===== src/rtl/gcm_decrypt_verify.sv =====
// Single-block AES-GCM decrypt + tag verify.
// GHASH over (A, C, L) with a bit-serial GF(2^128) multiplier, one bit per
// cycle. Plaintext is released only when the computed tag matches i_tag.
// Bit 0 of every [0:127] vector is the MSB (SP 800-38D ordering).
module gcm_decrypt_verify (
    input  logic         clk,
    input  logic         i_reset_n,
    input  logic         i_start,
    input  logic [0:127] i_hash_key,
    input  logic [0:127] i_ek_j0,
    input  logic [0:127] i_keystream,
    input  logic [0:127] i_aad,
    input  logic [7:0]   i_aad_len,
    input  logic [0:127] i_cipher_text,
    input  logic [7:0]   i_ct_len,
    input  logic [0:127] i_tag,
    output logic         o_busy,
    output logic         o_done,
    output logic         o_tag_ok,
    output logic         o_error,
    output logic [0:127] o_plain_text,
    output logic [0:127] o_tag
);

    typedef enum logic [2:0] {IDLE, MUL_A, MUL_C, MUL_L, FINAL, DONE} state_t;

    // Reduction constant for the right shift: x^128 = x^7 + x^2 + x + 1
    localparam logic [0:127] R_POLY = {8'he1, 120'b0};
    localparam logic [0:127] ONES   = '1;

    // Keep the first len bits (MSB side), zero the rest
    function automatic logic [0:127] len_mask(input logic [7:0] len);
        return ~(ONES >> len);
    endfunction

    function automatic logic is_mul(input state_t s);
        return (s == MUL_A) || (s == MUL_C) || (s == MUL_L);
    endfunction

    state_t       state, state_n;
    logic         accept, load, bad_len;

    // Request registers (captured on accept)
    logic [0:127] h_r, ekj0_r, ks_r, aad_r, ct_r, tag_r;
    logic [7:0]   aad_len_r, ct_len_r;
    logic         err_r;

    // GHASH / multiplier state
    logic [0:127] y, z, v, x;
    logic [6:0]   cnt;

    logic [0:127] z_step, v_step;
    logic [0:127] a_src, c_src, l_src, h_src, y_src, next_blk;
    logic [0:127] tag_calc, pt_calc;
    logic         tag_match;

    assign accept  = i_start && ((state == IDLE) || (state == DONE));
    assign bad_len = (i_aad_len > 8'd128) || (i_ct_len > 8'd128);
    assign o_busy  = is_mul(state) || (state == FINAL);
    assign o_done  = (state == DONE);

    // State register
    always_ff @(posedge clk or negedge i_reset_n) begin
        if (!i_reset_n) state <= IDLE;
        else            state <= state_n;
    end

    // Next-state: skip empty A/C blocks, error requests go straight through FINAL
    always_comb begin
        state_n = state;
        case (state)
            IDLE, DONE: begin
                state_n = IDLE;
                if (accept) begin
                    if (bad_len)               state_n = FINAL;
                    else if (i_aad_len != '0)  state_n = MUL_A;
                    else if (i_ct_len != '0)   state_n = MUL_C;
                    else                       state_n = MUL_L;
                end
            end
            MUL_A: if (cnt == 7'd127) state_n = (ct_len_r != '0) ? MUL_C : MUL_L;
            MUL_C: if (cnt == 7'd127) state_n = MUL_L;
            MUL_L: if (cnt == 7'd127) state_n = FINAL;
            FINAL: state_n = DONE;
            default: state_n = IDLE;
        endcase
    end

    // Multiplier step and operand selection for the next block load
    always_comb begin
        z_step   = x[0] ? (z ^ v) : z;
        v_step   = (v >> 1) ^ (v[127] ? R_POLY : '0);
        // On accept the block operands come straight from the inputs being captured
        a_src    = accept ? (i_aad & len_mask(i_aad_len)) : aad_r;
        c_src    = accept ? (i_cipher_text & len_mask(i_ct_len)) : ct_r;
        l_src    = accept ? {56'b0, i_aad_len, 56'b0, i_ct_len}
                          : {56'b0, aad_len_r, 56'b0, ct_len_r};
        h_src    = accept ? i_hash_key : h_r;
        y_src    = accept ? '0 : z_step;
        case (state_n)
            MUL_A:   next_blk = a_src;
            MUL_C:   next_blk = c_src;
            default: next_blk = l_src;
        endcase
        load     = is_mul(state_n) && (state_n != state);
        tag_calc = y ^ ekj0_r;
        tag_match = (tag_calc == tag_r);
        pt_calc  = (ct_r ^ ks_r) & len_mask(ct_len_r);
    end

    // Request capture and GHASH datapath
    always_ff @(posedge clk or negedge i_reset_n) begin
        if (!i_reset_n) begin
            h_r <= '0; ekj0_r <= '0; ks_r <= '0; aad_r <= '0; ct_r <= '0; tag_r <= '0;
            aad_len_r <= '0; ct_len_r <= '0; err_r <= 1'b0;
            y <= '0; z <= '0; v <= '0; x <= '0; cnt <= '0;
        end else begin
            if (is_mul(state)) begin
                z   <= z_step;
                v   <= v_step;
                x   <= x << 1;
                cnt <= cnt + 7'd1;
                if (cnt == 7'd127) y <= z_step;
            end
            // Entering a multiply: X = Y ^ block, Z = 0, V = H
            if (load) begin
                x   <= y_src ^ next_blk;
                z   <= '0;
                v   <= h_src;
                cnt <= '0;
            end
            if (accept) begin
                h_r       <= i_hash_key;
                ekj0_r    <= i_ek_j0;
                ks_r      <= i_keystream;
                aad_r     <= i_aad & len_mask(i_aad_len);
                ct_r      <= i_cipher_text & len_mask(i_ct_len);
                tag_r     <= i_tag;
                aad_len_r <= i_aad_len;
                ct_len_r  <= i_ct_len;
                err_r     <= bad_len;
                y         <= '0;
                cnt       <= '0;
            end
        end
    end

    // Result registers: cleared on a new request, loaded at the end of FINAL
    always_ff @(posedge clk or negedge i_reset_n) begin
        if (!i_reset_n) begin
            o_tag_ok <= 1'b0; o_error <= 1'b0; o_plain_text <= '0; o_tag <= '0;
        end else if (accept) begin
            o_tag_ok <= 1'b0; o_error <= 1'b0; o_plain_text <= '0; o_tag <= '0;
        end else if (state == FINAL) begin
            o_error      <= err_r;
            o_tag_ok     <= !err_r && tag_match;
            o_tag        <= err_r ? '0 : tag_calc;
            o_plain_text <= (!err_r && tag_match) ? pt_calc : '0;
        end
    end

endmodule

===== config.mk =====
export PLATFORM = ihp-sg13g2
export DESIGN_NAME = gcm_decrypt_verify
export DESIGN_NICKNAME = d
export VERILOG_FILES = /design/src/rtl/gcm_decrypt_verify.sv
export SDC_FILE = /design/constraint.sdc
export NUM_CORES = 2
export LEC_CHECK = 0
export BUFFER_PORTS_ARGS = -buffer_cell sg13g2_buf_2
export CORE_MARGIN = 17
export CORE_UTILIZATION = 35
export DETAILED_ROUTE_END_ITERATION = 12
export GPL_TIMING_DRIVEN = 0
export PLACE_DENSITY = 0.66
export SLEW_MARGIN = 20
export SYNTH_ARGS = -nofsm -noshare
export SYNTH_HDL_FRONTEND = slang
export SYNTH_SLANG_ARGS = --single-unit

===== constraint.sdc =====
create_clock -name clk -period 2.05 [get_ports clk]
set_input_delay 0.1025 -clock clk [delete_from_list [all_inputs] [get_ports clk]]
set_output_delay 0.1025 -clock clk [all_outputs]
set_load 0.1 [all_outputs]

=== Word level (Yosys, flattened, before mapping) ===
Index checks and enable logic that the tools add are counted.

* Register bits: 1565
* Latch bits: 0
* Bits in writable memories: 0
* Memory bits (read-only): 0
* Input port bits: 787
* Output and inout port bits: 260
* Word-level logic and storage cells: 108
* Memories: 0

* Add/subtract/negate cells: 1
* Multiply operators: 0
* Divide/modulo/power cells: 0
* Order comparisons: 2
* Eq/ne operators: 11
* Shift operators: 3
* Multiplexer cells: 39
* Bitwise logic cells: 11
* Reduce and logical (&&, ||, !) cells: 22

{| class="wikitable"
|+ Operators with widths
! cell !! count
|-
| $mux W128 || 21
|-
| $xor A128 B128 Y128 || 4
|-
| $and A128 B128 Y128 || 3
|-
| $not A128 Y128 || 3
|-
| $shr A128 B8 Y128 const A || 3
|-
| $pmux W128 S2 || 1
|-
| $eq A128 B128 Y1 || 1
|-
| $xor A127 B128 Y128 || 1
|-
| $mux W72 || 1
|-
| $reduce_bool A8 Y1 || 3
|-
| $mux W7 || 3
|-
| $gt A8 B8 Y1 const B || 2
|-
| $mux W3 || 5
|-
| $pmux W3 S5 || 1
|-
| $eq A3 B2 Y1 const B || 4
|-
| $reduce_bool A2 Y1 || 4
|-
| $add A7 B1 Y7 const B || 1
|-
| $eq A7 B7 Y1 const B || 1
|-
| $logic_or A1 B1 Y1 || 7
|-
| $eq A3 B1 Y1 const B || 2
|-
| $eq A3 B3 Y1 const B || 2
|-
| $mux W1 || 6
|-
| $logic_and A1 B1 Y1 || 3
|-
| $logic_not A3 Y1 || 1
|-
| other kinds (6) || 6
|}

=== Depth between registers and ports, before layout ===
* Word-level depth: 12
* Mapped depth: 17
* Depth with buffers taken out: 9

=== Worst setup path after synthesis ===
OpenSTA, ideal clock, no wires.

* Path kind: reg-to-reg
* From: register state[0]
* To: register x[56] in the netlist's numbering
* Library setup time: 0.122 ns
* Arrival: 1.678 ns
* Required time: 1.928 ns
* Slack: 0.249 ns
* Cell stages (with the launch flop): 17
* Buffers on the path: 7
* Period minus slack after synthesis: 1.801 ns
* Path through: dfrbpq_1 -> buf_16 -> xor2_1 -> nor2_2 -> buf_4 -> nand4_1 -> buf_8 -> and2_1 -> buf_8 -> inv_8 -> buf_16 -> or3_1 -> buf_8 -> buf_8 -> a221oi_1 -> xor2_1 -> o21ai_1

* Longest elaborated chain between the ends: 10
* Elaborated cells on any way between the ends: 31
* Those cells by class: 9 x eq/ne; 11 x mux; 1 x bitwise; 10 x reduce/logical

{| class="wikitable"
|+ RTL lines
! what !! line !! source
|-
| from (decl) || 40 || <nowiki>state_t state, state_n;</nowiki>
|-
| from (signal assigned) || 65 || <nowiki>else state <= state_n;</nowiki>
|-
| parallel branches: the longest is 10 deep, another holds $pmux W128 S2 || -- ||
|-
| to (signal assigned) || 121 || <nowiki>x <= x << 1;</nowiki>
|-
| to (signal assigned) || 127 || <nowiki>x <= y_src ^ next_blk;</nowiki>
|-
| to (decl) || 49 || <nowiki>logic [0:127] y, z, v, x;</nowiki>
|}

Several ways; the timed one is not identified.
A chain may end at the register's enable or synchronous reset.

=== Final worst setup path ===
* From: register y[80] in the netlist's numbering
* To: register o_plain_text[35] in the netlist's numbering

* Longest elaborated chain between the ends: 6

{| class="wikitable"
|+ RTL lines
! what !! line !! source
|-
| from (decl) || 49 ||
|-
| from (signal assigned) || 123 || <nowiki>if (cnt == 7'd127) y <= z_step;</nowiki>
|-
| $xor A128 B128 Y128 || 106 || <nowiki>tag_calc = y ^ ekj0_r;</nowiki>
|-
| $eq A128 B128 Y1 || 107 || <nowiki>tag_match = (tag_calc == tag_r);</nowiki>
|-
| $logic_and A1 B1 Y1 || 158 || <nowiki>o_plain_text <= (!err_r && tag_match) ? pt_calc : '0;</nowiki>
|-
| $mux W128 || 158 ||
|-
| $mux W128 || 154 || <nowiki>end else if (state == FINAL) begin</nowiki>
|-
| $mux W128 || 152 || <nowiki>end else if (accept) begin</nowiki>
|-
| to (signal assigned) || 158 ||
|-
| to (decl) || 21 || <nowiki>output logic [0:127] o_plain_text,</nowiki>
|}

Every way passes these cells. The select of a mux whose other input is x is not followed.

==> out/qor.csv <==
stage,metric,value,unit
sta,final setup fails,1076,
sta,fin crit period,3.657,ns
critical_path,worst reg2reg endpoint,o_plain_text[35],
cells_and_area,Layout area overhead,29.28,%
cells_and_area,Non-Filler Instances,10010,
clock_network,CTS root buf,buf_16,
global_route,Overall Global Routing Usage,15.16,%
global_route,antenna violations before repair,56,
sta,final hold slack,0.1039,ns
place,Routability Congestion,0.6230,
cells_and_area,Final nets,10780,
critical_path,Crit-path slowest cell,nand4_1,
clock_network,Worst-Skew Late Latency,0.46,ns
worst_hold_path,Hold Path Sink,ct_r[54],
logic_synthesis,Yosys reg bits,1565,
sta,Setup Skew,0.02925,ns
sta,Final Hold Vio Count,0,
worst_hold_path,WHS Path Cells,4,
global_route,vias in the first global route,68830,
critical_path,CP most frequent cell,buf_16,
floorplan,DIE WIDTH,661.8,microns
critical_path,"slowest stage delay, CP",0.67,ns
global_route,global-route wire length before repair,703800,microns
logic_synthesis,cell count after synthesis,7219,
critical_path,Setup CP Type,reg2reg,
power,Lkg Pwr,14860,nW
critical_path,Critical Path AT,3.94,ns
logic_synthesis,Synth cell types,35,
sta,slew margin rel.,69.83,%
worst_hold_path,HP Start,i_cipher_text[54],
logic_synthesis,"count leader, synth",dfrbpq_1,
routing,routed vias/inst,7.113,
global_route,total gr overflow,0,
critical_path,crit path capture type,register,
status,failing checks,"fanout limit, setup timing",
routing,DR vias,71190,
clock_network,clock buffer count from CTS,246,
logic_synthesis,ys flop type,dfrbpq_1,
sta,max-fanout violation count,1,
routing,Post-Route WL,541600,microns
cells_and_area,post-layout util,45.57,%
sta,Worst-Margin Slew,0.7565,ns
cells_and_area,Fill cells,21770,
place,Post-DP HPWL,439500,microns
place,DP Worst Slack,-2.658,ns
critical_path,Crit Path Max Fanout,8,
clock_network,CTS tree,done,
global_route,largest net degree at the start of global routing,17,
cells_and_area,share of layout cells above drive strength 1,16.78,%
routing,DRT iter0 DRCs,7429,
logic_synthesis,mapped cell area,137900,sq um
sta,RSZ-0062 raised after global routing,yes,
place,placed cell count,8948,
status,outcome,"finished, violations left",
floorplan,Tap Count,0,
logic_synthesis,Area contributors post-synth,"dfrbpq_1 (56%), mux2_1 (10%), o21ai_1 (6.2%), nand2_1 (5.9%), xor2_1 (5.3%)",
critical_path,FF-to-FF setup slack,-1.61,ns
floorplan,Die H,661.8,microns
power,Worst VDD drop,18.13,mV
routing,first-pass iteration count of the detailed router,5,
logic_synthesis,"Net Count, Synth",8006,
sta,max-slew violation count,0,
critical_path,worst r2r src,y[80],
clock_network,CTS Sinks,1565,
logic_synthesis,Syn Area/Cell,19.11,sq um
logic_synthesis,Synth top cells by count,"dfrbpq_1 (1565), nand2_1 (1113), o21ai_1 (946), mux2_1 (772), xor2_1 (502)",
routing,# DRC,0,
floorplan,Initial Util,35.25,%
floorplan,core area,391300,sq um
critical_path,crit path cell chain,xnor2_1 > xnor2_1 > nor4_2 > nand4_1 > nor4_1 > nand4_1 > buf_4 > buf_16 > nand2b_1 > buf_8 > buf_16 > buf_16 > o21ai_1,
clock_network,Max clock buf depth,4,
sta,Setup WS post-layout,-1.607,ns
run,maxcap violations,0,
worst_hold_path,worst hold path class,in2reg,
clock_network,H-tree level count,5,
clock_network,"Clk pin slew, worst setup/hold paths",0.03,ns
routing,DRT antenna net count,0,
logic_synthesis,top-area cell type share of the netlist area,55.58,%
sta,Max Freq,273.4,MHz
logic_synthesis,Synth area leader,dfrbpq_1,
place,PortBufs,1031,
critical_path,R2R depth,13,
floorplan,die area,438000,sq um
logic_synthesis,register area share after synthesis,55.58,%
power,P per Cell Area,822.3,nW/um^2
routing,routed length per instance,54.12,microns
critical_path,Worst EP required,2.33,ns
sta,Post-Route Setup TNS,-510.23,ns
sta,fin crit share,178.4,%
floorplan,Top Ports,1047,
floorplan,row cnt,165,
logic_synthesis,Synth Warn #,1,
critical_path,crit start category,register,
[layout make-up]
type / instances / area [sq um] / area share [%]
Inverter: 126 / 700.4 / 0.3928
Antenna cell: 9 / 48.99 / 0.02747
Multi-Input combinational cell: 4938 / 53980 / 30.27
Timing Repair Buffer: 2528 / 28180 / 15.80
Clock buffer: 252 / 11430 / 6.410
Sequential cell: 1565 / 76670 / 43.00
Buffer: 587 / 7288 / 4.087
Clock inverter: 3 / 19.96 / 0.01119
[worst max-delay path: cells and delay by family, from the launching register on]
family / cells / cell delay (ns)
compound gates: 1 / 0.17
xor+xnor: 2 / 0.56
buf+inv: 5 / 0.58
flops: 1 / 0.20
simple gates: 5 / 1.94
[stage by stage]
step	instance area (sq um)	total power, mW
2_1_floorplan	137900	93.42
3_3_place_gp	147300	114.9
3_5_place_dp	152400	115.1
4_1_cts	176900	143.9
5_1_grt	178300	151.0
6_report	178300	146.6
[power by group]
group | total, mW | switching [mW] | internal [mW]
clock network | 27.7 | 9.83 | 17.9
registers | 64.9 | 6.06 | 58.9
logic | 54.0 | 33.0 | 20.9
total | 147 | 48.9 | 97.7
[layer usage]
metal   global-route usage, %  share of wire [%]  vias up  wire length [microns]
Metal2                  32.32                 43    34740                 230700
Metal5                 0.4045                1.6        -                   8414
Metal3                  26.28                 47     4694                 256400
Metal4                  2.265                8.5      593                  46170
Metal1                      -                  -    31160                      -
[worst max path at each step]
| stage | start | to |
|---|---|---|
| 2_1_floorplan | state[0] | x[56] |
| 3_3_place_gp | i_reset_n | ekj0_r[89] |
| 3_5_place_dp | y[60] | o_plain_text[27] |
| 4_1_cts | ekj0_r[60] | o_plain_text[66] |
| 5_1_grt | ekj0_r[60] | o_plain_text[35] |
| 6_report | y[80] | o_plain_text[35] |
[cells in the final DEF, fill, tap and decap left out, types with 305 or more instances in the layout]
cell / synthesis / layout
dlygate4sd3_1: 0 / 762
dfrbpq_1: 1565 / 1563
xor2_1: 502 / 502
buf_1: 302 / 961
mux2_1: 772 / 772
nor2_1: 364 / 363
nand2_1: 1113 / 1113
a21oi_1: 306 / 305
o21ai_1: 946 / 946
buf_2: 134 / 1162
[what timing repair did]
item,CTS,global route
setup buffers,5,32
pin swaps,24,95
setup endpoints to repair,1441,1381
hold endpoints to repair,890,0
gates resized for setup,98,145
hold buffers,762,0
[cell families after synthesis]
group / after synthesis / share of synthesized area, %
simple gates: 1991 / 11.38
xor+xnor: 716 / 7.535
compound gates: 1459 / 9.970
buf+inv: 716 / 5.375
mux: 772 / 10.16
flops: 1565 / 55.58
No activity file was read; power rests on OpenSTA's default activity.
